### config.mk
export PLATFORM = ihp-sg13g2
export DESIGN_NAME = memory_subcycle_sequencer
export DESIGN_NICKNAME = d
export VERILOG_FILES = /design/src/rtl/memory_subcycle_sequencer_pkg.sv /design/src/rtl/lane_priority_encoder.sv /design/src/rtl/memory_subcycle_sequencer.sv
export SDC_FILE = /design/constraint.sdc
export NUM_CORES = 2
export LEC_CHECK = 0
export BUFFER_PORTS_ARGS = -buffer_cell sg13g2_buf_2
export CORE_MARGIN = 35
export CORE_UTILIZATION = 63
export DETAILED_ROUTE_END_ITERATION = 16
export PLACE_DENSITY = 0.9
export SLEW_MARGIN = 20
export SYNTH_ARGS = -nofsm -noshare
export SYNTH_HDL_FRONTEND = slang
export SYNTH_SLANG_ARGS = --single-unit
### constraint.sdc
create_clock -name clk -period 7.9 [get_ports clk]
set_input_delay 1.58 -clock clk [delete_from_list [all_inputs] [get_ports clk]]
set_output_delay 1.58 -clock clk [all_outputs]
set_load 0.02 [all_outputs]
### src/rtl/memory_subcycle_sequencer_pkg.sv
// Shared defines for the vector memory path: lane/thread/address types and access kinds.
// Latency: n/a (types, constants and pure helper functions only).
// Backpressure: n/a.
package memory_subcycle_sequencer_pkg;

   localparam int VECTOR_LANES = 16;
   localparam int THREAD_IDX_W = 2;

   typedef logic [THREAD_IDX_W-1:0]          thread_idx_t;
   typedef logic [31:0]                      scalar_t;
   typedef scalar_t [VECTOR_LANES-1:0]       vector_t;
   typedef logic [$clog2(VECTOR_LANES)-1:0]  subcycle_t;

   typedef enum logic [1:0] {
      PIPE_MEM,
      PIPE_INT,
      PIPE_FP,
      PIPE_SFU
   } pipeline_sel_t;

   typedef enum logic [3:0] {
      MEM_B,
      MEM_BX,
      MEM_S,
      MEM_SX,
      MEM_L,
      MEM_SYNC,
      MEM_FLUSH,
      MEM_STRIDED,
      MEM_STRIDED_M,
      MEM_SCGATH,
      MEM_SCGATH_M
   } memory_access_type;

   typedef enum logic {
      ST_IDLE,
      ST_SEQ
   } seq_state_t;

   function automatic logic is_scgath(input memory_access_type t);
      return (t == MEM_SCGATH) || (t == MEM_SCGATH_M);
   endfunction

   function automatic logic is_strided(input memory_access_type t);
      return (t == MEM_STRIDED) || (t == MEM_STRIDED_M);
   endfunction

   // Strided and scatter/gather walk the lane mask; everything else is one beat.
   function automatic logic is_multi_beat(input memory_access_type t);
      return is_scgath(t) || is_strided(t);
   endfunction

endpackage

### src/rtl/lane_priority_encoder.sv
// Picks the lowest set lane of a mask and flags an empty mask.
// Latency: purely combinational.
// Backpressure: none (no state, no handshake).
// Ports: mask_i  - lanes still to visit
//        idx_o   - index of lowest set bit (0 when mask is empty)
//        none_o  - 1 when no bit is set
module lane_priority_encoder #(
   parameter int NUM_LANES = 16
) (
   input  logic [NUM_LANES-1:0]         mask_i,
   output logic [$clog2(NUM_LANES)-1:0] idx_o,
   output logic                         none_o
);

   always_comb begin
      idx_o  = '0;
      none_o = 1'b1;
      // Scan high to low so the last hit written is the lowest set lane.
      for (int i = NUM_LANES - 1; i >= 0; i--) begin
         if (mask_i[i]) begin
            idx_o  = ($clog2(NUM_LANES))'(i);
            none_o = 1'b0;
         end
      end
   end

endmodule

### src/rtl/memory_subcycle_sequencer.sv
// Splits a vector memory request into per-lane beats for the dcache tag stage.
// Latency: first beat registered one cycle after acceptance; next request chains on the last-beat handshake.
// Backpressure: beats hold while seq_ready is low; req_ready only in IDLE or on the last-beat handshake.
// Ports: clk/reset (async active-low); req_* issue-side request (valid/ready);
//        seq_* per-lane beat to dcache (valid/ready); wb_rollback_* squash from writeback.
module memory_subcycle_sequencer
   import memory_subcycle_sequencer_pkg::*;
#(
   parameter int NUM_LANES = VECTOR_LANES
) (
   input  logic                  clk,
   input  logic                  reset,
   input  logic                  req_valid,
   output logic                  req_ready,
   input  thread_idx_t           req_thread_idx,
   input  memory_access_type     req_access_type,
   input  logic [NUM_LANES-1:0]  req_mask,
   input  scalar_t               req_base_addr,
   input  scalar_t               req_stride,
   input  vector_t               req_lane_addr,
   output logic                  seq_valid,
   input  logic                  seq_ready,
   output thread_idx_t           seq_thread_idx,
   output subcycle_t             seq_subcycle,
   output scalar_t               seq_addr,
   output logic                  seq_lane_en,
   output logic                  seq_last,
   input  logic                  wb_rollback_en,
   input  thread_idx_t           wb_rollback_thread_idx,
   input  pipeline_sel_t         wb_rollback_pipeline
);

   localparam int LIDX_W = $clog2(NUM_LANES);

   seq_state_t           state_q, state_d;
   logic                 seq_valid_q, seq_valid_d;
   logic                 seq_last_q, seq_last_d;
   logic                 seq_lane_en_q, seq_lane_en_d;
   subcycle_t            seq_subcycle_q, seq_subcycle_d;
   scalar_t              seq_addr_q, seq_addr_d;
   thread_idx_t          seq_thread_idx_q, seq_thread_idx_d;
   memory_access_type    type_q, type_d;
   scalar_t              base_q, base_d;
   scalar_t              stride_q, stride_d;
   vector_t              lane_addr_q, lane_addr_d;
   // Lanes still to emit after the beat currently presented.
   logic [NUM_LANES-1:0] mask_rem_q, mask_rem_d;

   logic advance, accept, req_kill, load, seq_kill;

   assign advance   = seq_valid_q && seq_ready;
   assign req_ready = (state_q == ST_IDLE) || (advance && seq_last_q);
   assign accept    = req_valid && req_ready;
   assign req_kill  = wb_rollback_en && (wb_rollback_pipeline == PIPE_MEM) &&
                      (wb_rollback_thread_idx == req_thread_idx);
   assign load      = accept && !req_kill;
   assign seq_kill  = (state_q == ST_SEQ) && wb_rollback_en &&
                      (wb_rollback_pipeline == PIPE_MEM) &&
                      (wb_rollback_thread_idx == seq_thread_idx_q);

   // On acceptance the first beat is built straight from the request so it can
   // be registered without a bubble; otherwise from the latched copy.
   memory_access_type    src_type;
   logic [NUM_LANES-1:0] src_mask;
   scalar_t              src_base, src_stride;
   vector_t              src_lane_addr;

   assign src_type      = load ? req_access_type : type_q;
   assign src_mask      = load ? req_mask        : mask_rem_q;
   assign src_base      = load ? req_base_addr   : base_q;
   assign src_stride    = load ? req_stride      : stride_q;
   assign src_lane_addr = load ? req_lane_addr   : lane_addr_q;

   logic [LIDX_W-1:0] lane_idx;
   logic              lane_none;

   lane_priority_encoder #(.NUM_LANES(NUM_LANES)) u_lane_pe (
      .mask_i (src_mask),
      .idx_o  (lane_idx),
      .none_o (lane_none)
   );

   subcycle_t            beat_subcycle;
   scalar_t              beat_addr;
   logic                 beat_lane_en, beat_last;
   logic [NUM_LANES-1:0] beat_mask_after;

   always_comb begin
      beat_subcycle   = '0;
      beat_addr       = src_base;
      beat_lane_en    = 1'b1;
      beat_last       = 1'b1;
      beat_mask_after = '0;
      if (is_multi_beat(src_type)) begin
         // An empty mask still yields one disabled beat so the request retires.
         beat_mask_after = src_mask & ~(NUM_LANES'(1) << lane_idx);
         beat_subcycle   = subcycle_t'(lane_idx);
         beat_lane_en    = !lane_none;
         beat_last       = ~|beat_mask_after;
         if (is_scgath(src_type)) begin
            beat_addr = src_lane_addr[lane_idx];
         end else begin
            beat_addr = src_base + src_stride * scalar_t'(lane_idx);
         end
      end
   end

   always_comb begin
      state_d          = state_q;
      seq_valid_d      = seq_valid_q;
      seq_last_d       = seq_last_q;
      seq_lane_en_d    = seq_lane_en_q;
      seq_subcycle_d   = seq_subcycle_q;
      seq_addr_d       = seq_addr_q;
      seq_thread_idx_d = seq_thread_idx_q;
      type_d           = type_q;
      base_d           = base_q;
      stride_d         = stride_q;
      lane_addr_d      = lane_addr_q;
      mask_rem_d       = mask_rem_q;

      if (load) begin
         state_d          = ST_SEQ;
         seq_valid_d      = 1'b1;
         seq_thread_idx_d = req_thread_idx;
         type_d           = req_access_type;
         base_d           = req_base_addr;
         stride_d         = req_stride;
         lane_addr_d      = req_lane_addr;
         seq_subcycle_d   = beat_subcycle;
         seq_addr_d       = beat_addr;
         seq_lane_en_d    = beat_lane_en;
         seq_last_d       = beat_last;
         mask_rem_d       = beat_mask_after;
      end else if (seq_kill || (advance && seq_last_q)) begin
         // Rollback squashes the in-flight request even if the beat is being taken.
         state_d     = ST_IDLE;
         seq_valid_d = 1'b0;
      end else if (advance) begin
         seq_subcycle_d = beat_subcycle;
         seq_addr_d     = beat_addr;
         seq_lane_en_d  = beat_lane_en;
         seq_last_d     = beat_last;
         mask_rem_d     = beat_mask_after;
      end
   end

   always_ff @(posedge clk or negedge reset) begin
      if (!reset) begin
         state_q          <= ST_IDLE;
         seq_valid_q      <= 1'b0;
         seq_last_q       <= 1'b0;
         seq_lane_en_q    <= 1'b0;
         seq_subcycle_q   <= '0;
         seq_addr_q       <= '0;
         seq_thread_idx_q <= '0;
         type_q           <= MEM_B;
         base_q           <= '0;
         stride_q         <= '0;
         lane_addr_q      <= '0;
         mask_rem_q       <= '0;
      end else begin
         state_q          <= state_d;
         seq_valid_q      <= seq_valid_d;
         seq_last_q       <= seq_last_d;
         seq_lane_en_q    <= seq_lane_en_d;
         seq_subcycle_q   <= seq_subcycle_d;
         seq_addr_q       <= seq_addr_d;
         seq_thread_idx_q <= seq_thread_idx_d;
         type_q           <= type_d;
         base_q           <= base_d;
         stride_q         <= stride_d;
         lane_addr_q      <= lane_addr_d;
         mask_rem_q       <= mask_rem_d;
      end
   end

   assign seq_valid      = seq_valid_q;
   assign seq_last       = seq_last_q;
   assign seq_lane_en    = seq_lane_en_q;
   assign seq_subcycle   = seq_subcycle_q;
   assign seq_addr       = seq_addr_q;
   assign seq_thread_idx = seq_thread_idx_q;

endmodule

After elaboration in Yosys (flattened, before gate mapping):

Index checks and enable logic that the tools add are counted.

* bits of input ports: 607
* register bits: 637
* logic and storage cells: 124
* output and inout bits: 42

* multipliers: 1
* muxes and demuxes: 62
* add/sub/neg operators: 1
* $lt $le $gt $ge: 1
* bitwise operators: 3
* eq/ne operators: 7
* reduce and logical (&&, ||, !) cells: 22
* shift-type cells: 1

Operator list (count)
* 512-bit two-way mux: 1
* 32-bit two-way mux: 8
* 32-bit binary-select mux with 4-bit select: 1
* 4-bit two-way mux: 21
* 16-bit two-way mux: 5
* 32-bit adder: 1
* 32-bit by 4-bit multiplier with 32-bit output: 1
* 1-bit two-way mux: 26
* 16-bit AND: 1
* 16-bit inverter: 1
* 16-bit OR reduction: 1
* 1-bit by 4-bit << shifter with 16-bit output, first input constant: 1
* 4-bit == test, second input constant: 3
* 1-bit logical AND: 9
* 1-bit logical OR: 5
* 4-bit by 5-bit < comparator with 1-bit output, second input constant: 1
* 2-bit == test: 2
* 4-bit by 3-bit == test with 1-bit output, second input constant: 1
* 2-bit nonzero test: 2
* 1-bit zero test: 3
* 2-bit zero test: 1
* 2-bit inequality test, second input constant: 1
* 2-bit AND reduction: 1
* 1-bit inverter: 1

Longest topological paths before layout:

* depth in word-level cells: 31
* mapped depth: 38
* gate-level depth less buffers: 25

Cells and area by module:

A second synthesis with hierarchy kept.

* cell total of the unflattened synthesis: 3274
* area total of the unflattened synthesis: 66284.0 sq um

By module, submodules not included
* memory_subcycle_sequencer: instances 1, cells an instance 3239, area an instance 65937.5 sq um, seq. area each 31205.9 sq um
* lane_priority_encoder: instances 1, cells an instance 35, area an instance 346.6 sq um, seq. area each 0.0 sq um

Worst setup path after synthesis:

OpenSTA, ideal clock, no wires.

* path type: input to register
* from: input wb_rollback_thread_idx[0]
* to: register seq_addr_q[31], in the netlist seq_addr[31]
* arrival time: 5.266 ns
* data required time: 7.781 ns
* stages on the path: 34
* buffers on the path: 11
* setup slack: 2.515 ns
* setup time: 0.119 ns
* cells stage by stage: xnor2_1 -> and4_1 -> buf_8 -> buf_16 -> buf_8 -> o21ai_1 -> and2_1 -> buf_4 -> buf_8 -> buf_8 -> a21oi_2 -> mux2_1 -> a221oi_1 -> xnor2_1 -> xnor2_1 -> xnor2_1 -> or4_1 -> buf_4 -> or2_1 -> buf_2 -> nor3_1 -> nand3_1 -> o21ai_1 -> buf_4 -> nor4_2 -> nor4_2 -> a21o_1 -> buf_4 -> nand4_1 -> buf_4 -> nand4_1 -> and4_1 -> mux2_1 -> nand2_1

* cells in the longest elaborated chain, start to end: 28
* elaborated cells between the ends (all ways): 47
* those cells by class: add/sub: 1; mul: 1; eq/ne: 7; mux: 28; reduce/logical: 10

RTL lines
* start, declared: line memory_subcycle_sequencer.sv:29 `input thread_idx_t wb_rollback_thread_idx,`
* 2-bit == test: line memory_subcycle_sequencer.sv:55 `(wb_rollback_thread_idx == req_thread_idx);`
* 1-bit logical AND: line memory_subcycle_sequencer.sv:54 `assign req_kill = wb_rollback_en && (wb_rollback_pipeline == PIPE_MEM) &&`
* 1-bit zero test: line memory_subcycle_sequencer.sv:56 `assign load = accept && !req_kill;`
* 1-bit logical AND: line memory_subcycle_sequencer.sv:56
* 16-bit two-way mux: line memory_subcycle_sequencer.sv:69 `assign src_mask = load ? req_mask : mask_rem_q;`
* 4-bit two-way mux (16 in series): line lane_priority_encoder.sv:20 `if (mask_i[i]) begin`
* 32-bit by 4-bit multiplier with 32-bit output or 32-bit binary-select mux with 4-bit select (tied branches): line memory_subcycle_sequencer.sv:103, memory_subcycle_sequencer.sv:101
* 32-bit adder or 32-bit two-way mux (tied branches): line memory_subcycle_sequencer.sv:103, memory_subcycle_sequencer.sv:101
* 32-bit two-way mux: line memory_subcycle_sequencer.sv:100 `if (is_scgath(src_type)) begin`
* 32-bit two-way mux: line memory_subcycle_sequencer.sv:94 `if (is_multi_beat(src_type)) begin`
* 32-bit two-way mux: line memory_subcycle_sequencer.sv:139 `end else if (advance) begin`
* 32-bit two-way mux: line memory_subcycle_sequencer.sv:135 `end else if (seq_kill || (advance && seq_last_q)) begin`
* 32-bit two-way mux: line memory_subcycle_sequencer.sv:122 `if (load) begin`
* end signal, assigned: line memory_subcycle_sequencer.sv:168 `seq_addr_q <= seq_addr_d;`
* end, declared: line memory_subcycle_sequencer.sv:40 `scalar_t seq_addr_q, seq_addr_d;`

Several ways; a longest one is shown, not always the timed one. The select of a mux whose other input is x is not followed.
A chain may end at the register's enable or synchronous reset.

Final worst setup path:

Ends and elaborated chain as after synthesis.

==> summary.txt <==
Run status
  – Outcome: complete, but fails checks
  – Violated checks: max-fanout violations

Clocking
  – Clock transition at path regs: ~0.030 ns
  – CTS tree: built
  – Worst-Skew Late Latency: about 0.35 ns
  – H-tree levels: 4
  – Root buf cell: buf_16
  – Hold buffers post-CTS: 0
  – Post CTS Setup Buffer Count: 0
  – Longest Clk Path Bufs: 3
  – Sink Count: ~640
  – PostCTS Resize Cnt: 0
  – TritonCTS buffer count: 97

Critical path
  – Startpoint types: primary input
  – Max incr delay on CP: approximately 0.34 ns
  – Type of the worst setup path: primary input to flop
  – Slowest cell on crit path: a221oi_1
  – Crit path to: seq_addr[31]
  – Worst reg2reg path endpoint: seq_addr[31]
  – Worst Path Arrival: about 6.7 ns
  – Reg-to-reg startpoint: seq_last
  – WP data required: roughly 8 ns
  – CP Capture Type: flop
  – Most common cell on crit path: buf_1
  – Worst-path maximum fanout: 8
  – CP startpoint: wb_rollback_thread_idx[0]
  – Worst reg-to-reg setup slack: about 2.7 ns
  – Worst r2r path cells: 26

Route
  – Total number of vias: approximately 34,000
  – Final ANT Viol Nets: 0
  – Total Wirelength: 202.3 mm
  – Routed vias/inst: 7.643
  – Drc violations: 0
  – Initial DRC Count: 3,340
  – Wire per inst: ~45 microns
  – First-pass DRT Iterations: 6

Die
  – Die area: between 150,000 and 200,000 sq um
  – DIE HEIGHT: roughly 400 microns
  – Well-Tap Cells: 0
  – FP Rows: between 80 and 90
  – Core ar.: 107,200 sq um
  – Initial Util: between 60% and 70%
  – Die W: roughly 400 microns
  – I/O pin count: 649

Logic synthesis
  – Top post-synthesis cells by count: mux2_1 (787), dfrbpq_1 (636), o21ai_1 (324), nand2_1 (301), buf_1 (280)
  – Synthesized area per cell: 18.41 sq um
  – Distinct cell type count after synthesis: 39
  – Cells after synthesis: 3,729
  – Seq/Total Area, Yosys: a little under half
  – Area share of the largest cell type after synthesis: a little under half
  – Most common cell in the netlist: mux2_1
  – #FFs+latches synth: between 600 and 700
  – Main area contributors after synthesis: dfrbpq_1 (45%), mux2_1 (21%), o21ai_1 (4.3%)
  – Largest area contributor in the netlist: dfrbpq_1
  – Post-Syn Area: just under 70,000 sq um
  – Yosys warns: 1
  – Post-Syn Nets: about 4,300
  – Synth Flop Type: dfrbpq_1

Timing
  – Total Neg Setup Slack: 0 ns
  – RSZ-0062 raised after global routing: false
  – Period utilization: about 82%
  – Post-route minimum period: 6.498 ns
  – Max Clk Rate: around 150 MHz
  – Clock skew: around 0.02 ns
  – Slew margin rel.: between 60 and 70%
  – Final setup vio count: 0
  – Final Hold Viols: 0
  – Slew Viols, Final: 0
  – WHS: around 0.28 ns
  – Max-fanout violation count: 1
  – Worst slew pin tran: approximately 0.8 ns

Final layout
  – Share of cells above drive strength 1: roughly 17%
  – Final std cells w/o fill: 4,456
  – Area delta synth->final: 13.60%
  – Final core utilization: around 73%
  – Antenna diodes: 0
  – Fin nets: ~5,100
  – Fillers: 4,130

Global route
  – Global Route Usage Sum: around 16%
  – Initial antenna violation count: 0
  – Pin count of the biggest net entering global routing: 17
  – First-pass GRT wire length: about 280 mm
  – Total grt overflow: 0
  – Vias in the first global route: ~32,000

Run
  – Max Cap Viol: 0

Place
  – Post-placement cell count: around 4,400
  – Routability cong.: between 0.6 and 0.7
  – Dpl hpwl: around 160 mm
  – IO Port Bufs: 648

Worst hold path
  – Hold Crit Class: flop to flop
  – Hold_sp: seq_addr[9]
state kept, by name, indices dropped and copies added (netlist names):
register,cells
base_q,32
lane_addr_q,512
seq_lane_en,1
seq_valid,1
seq_addr,32
seq_subcycle,4
seq_last,1
seq_thread_idx,2
type_q,4
mask_rem_q,15
stride_q,32
worst min-delay path by stage:
stage / endpoint / cells after the start
finish: seq_addr[9] / 2
detailed placement: seq_addr[12] / 2
floorplan: lane_addr_q[455] / 1
CTS: seq_addr[12] / 2
global placement: seq_addr[19] / 2
global route: seq_addr[3] / 2
cells in the final DEF, fill, tap and decap left out, drive strengths merged, types with 45 or more instances in the layout:
cell type	instances
nand3	71
a21oi	149
a21o	53
inv	86
o21ai	324
nor3	53
nor2	139
a22oi	69
and2	64
mux2	787
nand2b	93
xor2	45
dfrbpq	636
nand2	303
buf	1142
xnor2	161
a221oi	83
worst max-delay path, delay by kind of cell:
kind / cells / cell delay (ns)
AO/OA/AOI/OAI: 4 / 0.93
multiplexers: 1 / 0.17
buffers and inverters: 6 / 1.00
XOR/XNOR: 5 / 0.86
AND/OR/NAND/NOR: 14 / 2.17
per-stage QoR:
stage / worst slack (ns) / cell area (sq um)
3_3_place_gp: 1.522 / 73590
6_report: 1.402 / 78000
2_1_floorplan: 2.515 / 68660
5_1_grt: 1.025 / 78000
3_5_place_dp: 1.285 / 73590
4_1_cts: 1.609 / 78000
metal layers:
layer / wire length (microns) / part of all wire, % / vias to the layer above / track usage (%)
Metal5: 2322 / 1.1 / - / 0.4382
Metal4: 19420 / 9.6 / 123 / 2.145
Metal3: 84920 / 42 / 2355 / 23.64
Metal2: 95610 / 47 / 16580 / 37.97
Metal1: - / - / 15010 / -
kinds of logic (layout without fill, tap and decap cells):
| group | after synthesis | count (layout) | synth area share, % |
|---|---|---|---|
| XOR/XNOR | 206 | 206 | 4.355 |
| AND/OR/NAND/NOR | 888 | 888 | 11.25 |
| buffers and inverters | 501 | 1228 | 6.287 |
| flip-flops | 636 | 636 | 45.38 |
| AO/OA/AOI/OAI | 678 | 678 | 10.10 |
| multiplexers | 820 | 820 | 22.63 |
area by class of cell:
| class | count | area [sq um] | share of cell area [%] |
|---|---|---|---|
| Inverter | 85 | 482.6 | 0.6188 |
| Clock buffer | 97 | 4400 | 5.641 |
| Multi-Input combinational cell | 2592 | 33190 | 42.55 |
| Clock inverter | 1 | 10.89 | 0.01396 |
| Timing Repair Buffer | 1045 | 8764 | 11.24 |
| Sequential cell | 636 | 31160 | 39.95 |
Power is not shown: default switching activity piles up to over one toggle a cycle in this logic, so the estimate is an artifact.
